--- src/rtl/flit_sink_if.sv ---
// Flit stream bundle carried from a mux or router egress into a sink.
// Latency: none, wires only.
// Backpressure: none; a flit is taken every cycle ivalid is high.
interface flit_sink_if #(
  parameter int PAYW  = 64,
  parameter int TYPEW = 2,
  parameter int VCHW  = 1
);
  logic [TYPEW+PAYW-1:0] idata;
  logic                  ivalid;
  logic [VCHW-1:0]       ivch;

  modport master (output idata, output ivalid, output ivch);
  modport slave  (input  idata, input  ivalid, input  ivch);
endinterface

--- src/rtl/flit_sink.sv ---
// Flit sink: per-VC head/data/tail framing, packet/flit/toggle counters, sticky error flags.
// Latency: 1 cycle from a sampled flit to every registered output.
// Backpressure: none; every valid flit is accepted, back-to-back on any VC.
module flit_sink #(
  parameter int PAYW  = 64,
  parameter int TYPEW = 2,
  parameter int VCHW  = 1,
  parameter int CNTW  = 32,
  localparam int NVC  = 1 << VCHW
) (
  input  logic              clk,
  input  logic              rst_,
  flit_sink_if.slave        flit,
  input  logic              clr,
  output logic [CNTW-1:0]   pkt_cnt,
  output logic [CNTW-1:0]   flit_cnt,
  output logic [CNTW-1:0]   tgl_cnt,
  output logic [15:0]       last_len,
  output logic [NVC-1:0]    busy,
  output logic [3:0]        err
);

  localparam int FW  = TYPEW + PAYW;
  localparam int PCW = $clog2(FW + 1);

  localparam logic [TYPEW-1:0] T_NONE = TYPEW'(0);
  localparam logic [TYPEW-1:0] T_HEAD = TYPEW'(1);
  localparam logic [TYPEW-1:0] T_TAIL = TYPEW'(2);
  localparam logic [TYPEW-1:0] T_DATA = TYPEW'(3);

  localparam logic [0:0] ST_IDLE = 1'b0;
  localparam logic [0:0] ST_BODY = 1'b1;

  // Per-VC framing state and length
  logic [NVC-1:0] state_q, state_d;
  logic [15:0]    len_q [NVC];
  logic [15:0]    len_d [NVC];

  // Statistics and history
  logic [CNTW-1:0] pkt_cnt_q, pkt_cnt_d;
  logic [CNTW-1:0] flit_cnt_q, flit_cnt_d;
  logic [CNTW-1:0] tgl_cnt_q, tgl_cnt_d;
  logic [15:0]     last_len_q, last_len_d;
  logic [3:0]      err_q, err_d;
  logic [FW-1:0]   prev_q, prev_d;
  logic            prev_vld_q, prev_vld_d;

  // Decode helpers
  logic [TYPEW-1:0] ftype;
  logic [VCHW-1:0]  vc;
  logic [15:0]      len_cur;
  logic [15:0]      len_inc;
  logic             tail_hit;
  logic [15:0]      done_len;
  logic             e_idle, e_head, e_none;

  // Toggle datapath
  logic [FW-1:0]   diff;
  logic [PCW-1:0]  pop;
  logic [CNTW:0]   tgl_sum;
  logic [CNTW-1:0] tgl_next;

  assign ftype   = flit.idata[FW-1:PAYW];
  assign vc      = flit.ivch;
  assign len_cur = len_q[vc];
  assign len_inc = (len_cur == 16'hFFFF) ? 16'hFFFF : len_cur + 16'd1;
  assign diff    = flit.idata ^ prev_q;

  // Framing FSM of the addressed VC; runs even while clr is held so packets in flight survive
  always_comb begin
    state_d  = state_q;
    len_d    = len_q;
    tail_hit = 1'b0;
    done_len = 16'd0;
    e_idle   = 1'b0;
    e_head   = 1'b0;
    e_none   = 1'b0;
    if (flit.ivalid) begin
      if (ftype == T_NONE) begin
        e_none = 1'b1;
      end else if (state_q[vc] == ST_IDLE) begin
        if (ftype == T_HEAD) begin
          state_d[vc] = ST_BODY;
          len_d[vc]   = 16'd1;
        end else begin
          e_idle = 1'b1;
        end
      end else begin
        case (ftype)
          T_HEAD: begin
            // A new head mid-packet abandons the old one and restarts framing
            e_head    = 1'b1;
            len_d[vc] = 16'd1;
          end
          T_DATA: begin
            len_d[vc] = len_inc;
          end
          T_TAIL: begin
            state_d[vc] = ST_IDLE;
            tail_hit    = 1'b1;
            done_len    = len_inc;
          end
          default: begin
          end
        endcase
      end
    end
  end

  // Hamming distance to the previous valid flit, summed one extra bit wide and clamped
  always_comb begin
    pop = '0;
    for (int i = 0; i < FW; i++) begin
      pop = pop + PCW'(diff[i]);
    end
    tgl_sum  = {1'b0, tgl_cnt_q} + (CNTW+1)'(pop);
    tgl_next = tgl_sum[CNTW] ? {CNTW{1'b1}} : tgl_sum[CNTW-1:0];
  end

  // Counters, last length, history and sticky errors; clr wins over a concurrent flit
  always_comb begin
    pkt_cnt_d  = pkt_cnt_q;
    flit_cnt_d = flit_cnt_q;
    tgl_cnt_d  = tgl_cnt_q;
    last_len_d = last_len_q;
    err_d      = err_q;
    prev_d     = prev_q;
    prev_vld_d = prev_vld_q;
    if (clr) begin
      pkt_cnt_d  = '0;
      flit_cnt_d = '0;
      tgl_cnt_d  = '0;
      last_len_d = '0;
      err_d      = '0;
      prev_vld_d = 1'b0;
    end else if (flit.ivalid) begin
      flit_cnt_d = (flit_cnt_q == {CNTW{1'b1}}) ? flit_cnt_q : flit_cnt_q + CNTW'(1);
      if (prev_vld_q) begin
        tgl_cnt_d = tgl_next;
      end
      prev_d     = flit.idata;
      prev_vld_d = 1'b1;
      if (tail_hit) begin
        pkt_cnt_d  = (pkt_cnt_q == {CNTW{1'b1}}) ? pkt_cnt_q : pkt_cnt_q + CNTW'(1);
        last_len_d = done_len;
      end
      err_d[0] = err_q[0] | e_idle;
      err_d[1] = err_q[1] | e_head;
      err_d[2] = err_q[2] | e_none;
      err_d[3] = err_q[3] | (pkt_cnt_d == {CNTW{1'b1}}) | (flit_cnt_d == {CNTW{1'b1}})
                          | (tgl_cnt_d == {CNTW{1'b1}});
    end
  end

  // State registers; reset drops any packet in flight
  always_ff @(posedge clk or negedge rst_) begin
    if (!rst_) begin
      state_q    <= '0;
      len_q      <= '{default: '0};
      pkt_cnt_q  <= '0;
      flit_cnt_q <= '0;
      tgl_cnt_q  <= '0;
      last_len_q <= '0;
      err_q      <= '0;
      prev_q     <= '0;
      prev_vld_q <= 1'b0;
    end else begin
      state_q    <= state_d;
      len_q      <= len_d;
      pkt_cnt_q  <= pkt_cnt_d;
      flit_cnt_q <= flit_cnt_d;
      tgl_cnt_q  <= tgl_cnt_d;
      last_len_q <= last_len_d;
      err_q      <= err_d;
      prev_q     <= prev_d;
      prev_vld_q <= prev_vld_d;
    end
  end

  assign pkt_cnt  = pkt_cnt_q;
  assign flit_cnt = flit_cnt_q;
  assign tgl_cnt  = tgl_cnt_q;
  assign last_len = last_len_q;
  assign busy     = state_q;
  assign err      = err_q;

endmodule
--- src/flat_wrapper.sv ---
// flat-port wrapper written by rule: the top's interface ports become plain ports
module flit_sink_flat 
#(
  parameter int PAYW  = 64,
  parameter int TYPEW = 2,
  parameter int VCHW  = 1,
  parameter int CNTW  = 32,
  localparam int NVC  = 1 << VCHW
)
  (clk, rst_, clr, pkt_cnt, flit_cnt, tgl_cnt, last_len, busy, err, flit_idata, flit_ivalid, flit_ivch);
  flit_sink_if #(.PAYW(PAYW), .TYPEW(TYPEW), .VCHW(VCHW)) flit_i ();
  input  logic clk;
  input  logic rst_;
  input  logic clr;
  output logic [CNTW-1:0] pkt_cnt;
  output logic [CNTW-1:0] flit_cnt;
  output logic [CNTW-1:0] tgl_cnt;
  output logic [15:0] last_len;
  output logic [NVC-1:0] busy;
  output logic [3:0] err;
  input wire logic [$bits(flit_i.idata)-1:0] flit_idata;
  input wire logic [$bits(flit_i.ivalid)-1:0] flit_ivalid;
  input wire logic [$bits(flit_i.ivch)-1:0] flit_ivch;
  assign flit_i.idata = flit_idata;
  assign flit_i.ivalid = flit_ivalid;
  assign flit_i.ivch = flit_ivch;
  flit_sink #(.PAYW(PAYW), .TYPEW(TYPEW), .VCHW(VCHW), .CNTW(CNTW)) u_core (.clk(clk), .rst_(rst_), .flit(flit_i), .clr(clr), .pkt_cnt(pkt_cnt), .flit_cnt(flit_cnt), .tgl_cnt(tgl_cnt), .last_len(last_len), .busy(busy), .err(err));
endmodule
--- config.mk ---
export PLATFORM = ihp-sg13g2
export DESIGN_NAME = flit_sink_flat
export DESIGN_NICKNAME = d
export VERILOG_FILES = /design/src/rtl/flit_sink_if.sv /design/src/rtl/flit_sink.sv /design/src/flat_wrapper.sv
export SDC_FILE = /design/constraint.sdc
export NUM_CORES = 1
export LEC_CHECK = 0
export ABC_AREA = 1
export BUFFER_PORTS_ARGS = -buffer_cell sg13g2_buf_2
export CORE_MARGIN = 18
export CORE_UTILIZATION = 45
export CTS_BUF_LIST = sg13g2_buf_8
export DETAILED_ROUTE_END_ITERATION = 6
export PLACE_DENSITY_LB_ADDON = 0.15
export RECOVER_POWER = 100
export SYNTH_ARGS = -nofsm -noshare
export SYNTH_HDL_FRONTEND = slang
export SYNTH_SLANG_ARGS = --single-unit
--- constraint.sdc ---
create_clock -name clk -period 9.43 [get_ports clk]
set_input_delay 1.886 -clock clk [delete_from_list [all_inputs] [get_ports clk]]
set_output_delay 1.886 -clock clk [all_outputs]
set_load 0.03 [all_outputs]
==> results of run 1 <==
## stage by stage
stage,cells,hold WS (ps),worst slack (ps),utilization,cell area [um^2]
after floorplan,1901,270,3510,-,26100
after global placement,2101,283,2490,0.484,27700
after detailed placement,2101,282,2300,0.484,27700
after CTS,2139,293,2570,0.498,28500
after global routing,2139,306,1850,0.492,28100
final,2139,291,2430,0.492,28100
## Yosys cell counts
library cell,n
xnor2_1,101
nor3_2,5
a21o_1,5
buf_2,9
inv_1,254
nand2b_2,3
nand2_1,304
a21oi_2,12
and2_1,16
nor3_1,33
dfrbpq_1,217
inv_2,12
a21oi_1,82
nand3b_1,3
inv_8,1
o21ai_1,181
nand4_1,19
nor2b_2,3
buf_16,1
or2_1,1
nand2b_1,20
a22oi_1,1
mux2_1,65
nor2_2,20
nor2b_1,29
nor4_1,16
nand3_1,112
buf_1,58
or4_1,1
nor2_1,184
nand2_2,41
buf_4,3
xor2_1,81
inv_4,1
buf_8,7
## how the worst max path moves through the flow
stage / from / endpoint / slack (ps) / cells after the start
6_report: flit_idata[20] / u_core.err[3]$_DFFE_PN0P_ / 2430 / 46
3_3_place_gp: flit_idata[48] / u_core.err[3]$_DFFE_PN0P_ / 2490 / 48
3_5_place_dp: flit_idata[18] / u_core.err[3]$_DFFE_PN0P_ / 2300 / 47
4_1_cts: flit_idata[18] / u_core.err[3]$_DFFE_PN0P_ / 2570 / 47
2_1_floorplan: flit_idata[30] / u_core.err[3]$_DFFE_PN0P_ / 3510 / 47
5_1_grt: flit_idata[20] / u_core.err[3]$_DFFE_PN0P_ / 1850 / 42
## final cells by class
cell class / count / area [um^2]
Sequential cell: 217 / 10600
Clock inverter: 4 / 21.8
Inverter: 268 / 1480
Clock buffer: 34 / 802
Timing Repair Buffer: 278 / 2140
Fill cell: 3553 / 29000
Multi-Input combinational cell: 1338 / 13000
## flip-flops by register name, summed over array words and instances, names as in the netlist
register	cells
u_core.prev_q	66
u_core.busy	2
u_core.pkt_cnt	32
u_core.prev_vld_q	1
u_core.len_q	32
u_core.last_len	16
u_core.err	4
u_core.tgl_cnt	32
u_core.flit_cnt	32
## kinds of logic (layout without fill, tap and decap cells)
logic type             after synthesis  in the layout  synth area share
XOR/XNOR                           182            182             0.101
AND/OR/NAND/NOR                    810            810             0.258
buffers and inverters              346            584            0.0865
multiplexers                        65             65            0.0453
AO/OA/AOI/OAI                      281            281             0.101
flip-flops                         217            217             0.408
## critical path, delay by kind of cell
family                 cells  cell delay [ps]
AND/OR/NAND/NOR           29             2860
XOR/XNOR                   8             1300
buffers and inverters      5              580
AO/OA/AOI/OAI              4              520
## per-layer routing
metal   global-route usage  vias to the layer above  part of all wire
Metal2               0.214                     5551              0.54
Metal4             0.00207                        0             0.015
Metal3               0.144                      142              0.45
Metal5                   0                        -                 0
Metal1                   -                     6680                 -
## cells in the final DEF, fill, tap and decap left out, types with 2 or more instances in the layout
master and n:
a21o_1 5, xnor2_1 101, inv_1 261, a21oi_2 8
nor2_1 194, nor3_2 2, nor4_1 16, nand2b_2 3
xor2_1 81, nand4_1 19, nor3_1 36, nand2_1 315
and2_1 16, nor2_2 10, mux2_1 65, buf_1 212
dfrbpq_1 217, nor2b_1 31, nand2_2 30, nand3b_1 3
buf_8 34, nand2b_1 20, buf_2 66, a21oi_1 86
nand3_1 112, o21ai_1 181, inv_2 10
==> impl_results.md, run 1 <==
- Cell taking the most area after synthesis: dfrbpq_1
- WHS Path Cells: 2
- Yosys top cell area share: 0.408
- CTS tree: built
- Syn Nets: around 2.0k
- Final nets: 2207
- Ys Warns: 1
- Via count: around 12k
- CP Max Fanout: 8
- RSZ-0062 raised after global routing: no
- Die Ht: between 200 and 300 um
- Hold Path Class: flop to flop
- Skew-Pair Late Insertion Delay: 280 ps
- RR Endpoint: u_core.err[3]$_DFFE_PN0P_
- CP endpoint kind: flop
- Register area share after synthesis: 0.408
- Gpl congestion: 0.512
- Max-slew headroom: 0.799
- Routed wl Metal3: approximately 23 mm
- Well Taps: 0
- Vias in the first global route: between 10k and 15k
- Initial core utilization: 0.456
- Ant diodes: 0
- H-tree depth: 2
- Hold endpoint: u_core.err[0]$_DFFE_PN0P_
- Metal4 routed WL: roughly 770 um
- WL final: between 50 and 60 mm
- Worst-margin pin slew: around 500 ps
- Final setup fails: 0
- Status: finished, final reports clean
- Iter 0 DRT Violations: approximately 550
- DP Wirelength: between 40 and 50 mm
- Reg clk slew, reported paths: around 40 ps
- Max-fanout violation count: 0
- DRT Metal2 WL: between 20 and 30 mm
- Startpoint types: input pin
- Critical path's most frequent cell: nand3_1
- Boundary Pins: 189
- Total negative slack: 0 ps
- Remaining global-route overflow: 0
- Synth area leaders: dfrbpq_1, nand2_1, o21ai_1
- Core area: approximately 57000 um^2
- Arrival @ worst endpoint: just over 7000 ps
- Max Root-Sink Buffers: 3
- Initial antenna violation count: 0
- Hold Startpoint: u_core.err[0]$_DFFE_PN0P_
- Clk sinks: about 220
- Reg2Reg Setup Slack: 3920 ps
- Root Driver: buf_8
- Hold buffers post-CTS: 0
- First drt pass iteration count: 5
- Final period util: 0.742
- Share of post-route cells with drive strength above 1: 0.0771
- Num rows: 63
- Max frequency: 143 MHz
- #FFs+latches synth: 217
- Area delta synth->final: 7.91%
- Synth Cell Area: 26100 um^2
- Crit path time final: roughly 7000 ps
- First-pass GRT wire length: between 80 and 90 mm
- Post-DRT Antenna Nets: 0
- Critical R2R Launch: u_core.prev_q[20]$_DFFE_PN0P_
- # Max-Cap Violations: 0
- Syn Area/Cell: between 10 and 15 um^2
- Die area: between 70000 and 80000 um^2
- PortBufs: around 190
- Post-CTS setup buffer count: 0
- Drt drc: 0
- Clock Skews: 11.2 ps
- CP max stage delay: about 220 ps
- Slowest CP cell: xor2_1
- Overall routing resource usage: 0.0883
- Distinct cells, synth: 35
- Req. time, crit path: roughly 9600 ps
- Num CTS Buffers: 33
- Resized cells post-CTS: 0
- Largest net degree at the start of global routing: 9
- Slew Limit Fails: 0
- R2r worst-path depth: between 40 and 50
- Vias per inst: 5.78
- Cells after synthesis: between 1.5k and 2k
- Final hold viol count: 0
- Wirelength per Cell: between 20 and 25 um
- Crit path kind: input pin to flop
- Die X-Extent: about 280 um
Power of run 1 is not shown: default switching activity piles up to over one toggle a cycle in this logic, so the estimate is an artifact.
==> run 2, diff against run 1 <==
- clock period: 9.43 -> 5.6 ns (I/O delays scaled with it)
==> impl_results.md, run 2 (synthesized netlist as in run 1, its figures left out) <==
- Status: finished, final reports clean
- Area delta synth->final: 12.8%
- Arrival @ worst endpoint: 5680 ps
- WL final: about 53 mm
- H-tree depth: 2
- Cell family with most CP delay: XOR/XNOR gates
- RSZ-0062 raised after global routing: yes
- Hold buffers post-CTS: 0
- Die Ht: ~280 um
- Final hold viol count: 0
- Num CTS Buffers: 33
- Ant diodes: 0
- Final period util: 0.987
- Via count: around 13k
- Wirelength per Cell: 23.5 um
- Crit path kind: input pin to flop
- Iter 0 DRT Violations: between 500 and 600
- CP max stage delay: roughly 180 ps
- Drt drc: 0
- Max-slew headroom: 0.833
- Clock Skews: 9.12 ps
- Crit path time final: 5530 ps
- Skew-Pair Late Insertion Delay: 280 ps
- Initial antenna violation count: 0
- Slowest CP cell: xor2_1
- Num rows: 63
- Critical path's most frequent cell: nand2_2
- Root Driver: buf_8
- Req. time, crit path: around 5800 ps
- Critical R2R Launch: u_core.prev_q[1]$_DFFE_PN0P_
- Max Root-Sink Buffers: 3
- Startpoint types: input pin
- CP endpoint kind: flop
- Slew Limit Fails: 0
- Core area: 57200 um^2
- First drt pass iteration count: 5
- Fill cell count: between 3k and 4k
- Share of post-route cells with drive strength above 1: 0.130
- Die X-Extent: around 280 um
- Reg clk slew, reported paths: about 30 ps
- Leading cell types in the layout, fill and taps excluded: nand2_1, buf_1, inv_1
- Final setup fails: 0
- Die area: approximately 77000 um^2
- PortBufs: 188
- Initial core utilization: 0.456
- Largest net degree at the start of global routing: 9
- WP buf/inv: 6
- CTS tree: built
- Remaining global-route overflow: 0
- Hold Startpoint: u_core.err[1]$_DFFE_PN0P_
- Max reg flops: between 60 and 70
- Critical path origin: flit_idata[50]
- DP Wirelength: about 43 mm
- First-pass GRT wire length: between 80 and 90 mm
- Vias in the first global route: approximately 13k
- # Max-Cap Violations: 0
- Max frequency: ~180 MHz
- Worst-margin pin slew: between 400 and 500 ps
- Final nets: 2327
- Fin Hold WS: about 280 ps
- Max-fanout violation count: 0
- Gpl congestion: between 0.5 and 0.6
- Biggest register: u_core.prev_q
- Overall routing resource usage: 0.0892
- CP Max Fanout: 3
- Post-DRT Antenna Nets: 0
- Well Taps: 0
- Clk sinks: between 200 and 250
- Vias per inst: around 5.7
- Commonest non-fill, non-tap cell in the layout: nand2_1
- Boundary Pins: roughly 190
- Hold Path Class: flop to flop
## run 2: worst paths after layout
path | endpoint | slack (ps) | cells after the start
worst min-delay path | u_core.err[1]$_DFFE_PN0P_ | 280 | 2
max in group asynchronous | u_core.prev_q[18]$_DFFE_PN0P_ | 3290 | 6
worst max-delay path | u_core.err[3]$_DFFE_PN0P_ | 70 | 47
worst max register to register | u_core.err[3]$_DFFE_PN0P_ | 790 | 51
min in group asynchronous | u_core.len_q[24]$_DFFE_PN0P_ | 1320 | 2
worst min register to register | u_core.err[1]$_DFFE_PN0P_ | 280 | 2
## run 2: per-stage QoR
step / TNS (ps) / cell area, um^2 / utilization / std cells / worst slack, ps
3_5_place_dp: -250 / 28300 / 0.495 / 2184 / -250
2_1_floorplan: 0 / 26100 / - / 1901 / 449
4_1_cts: 0 / 29100 / 0.509 / 2221 / 37.7
5_1_grt: -1250 / 29400 / 0.515 / 2258 / -377
3_3_place_gp: -124 / 28300 / 0.495 / 2184 / -124
6_report: 0 / 29400 / 0.515 / 2258 / 72.8
## run 2: per-layer routing
layer	track usage	routed length, um	vias to the layer above
Metal5	0	0	-
Metal4	0.00101	1130	0
Metal3	0.144	23400	190
Metal2	0.220	28600	5762
Metal1	-	-	6931
## run 2: repair_timing
item	4_1_cts	5_1_grt
setup buffers	0	37
gates resized for setup	0	25
setup endpoints to repair	0	26
## run 2: cell type report
type	instances	area, um^2	area share
clock inverter	3	18.1	0.000617
multi-input combinational	1338	13300	0.451
sequential	217	10600	0.362
inverter	268	1500	0.0510
timing repair buffer	398	3180	0.108
clock buffer	34	802	0.0273
## run 2: worst reg2reg max path: cells and delay by family (launching register included)
family | cells | stage delay, ps
flip-flops | 1 | 210
AO/OA/AOI/OAI | 3 | 280
AND/OR/NAND/NOR | 38 | 3090
XOR/XNOR | 2 | 300
buffers and inverters | 8 | 810
Power of run 2 is left out for the same reason.
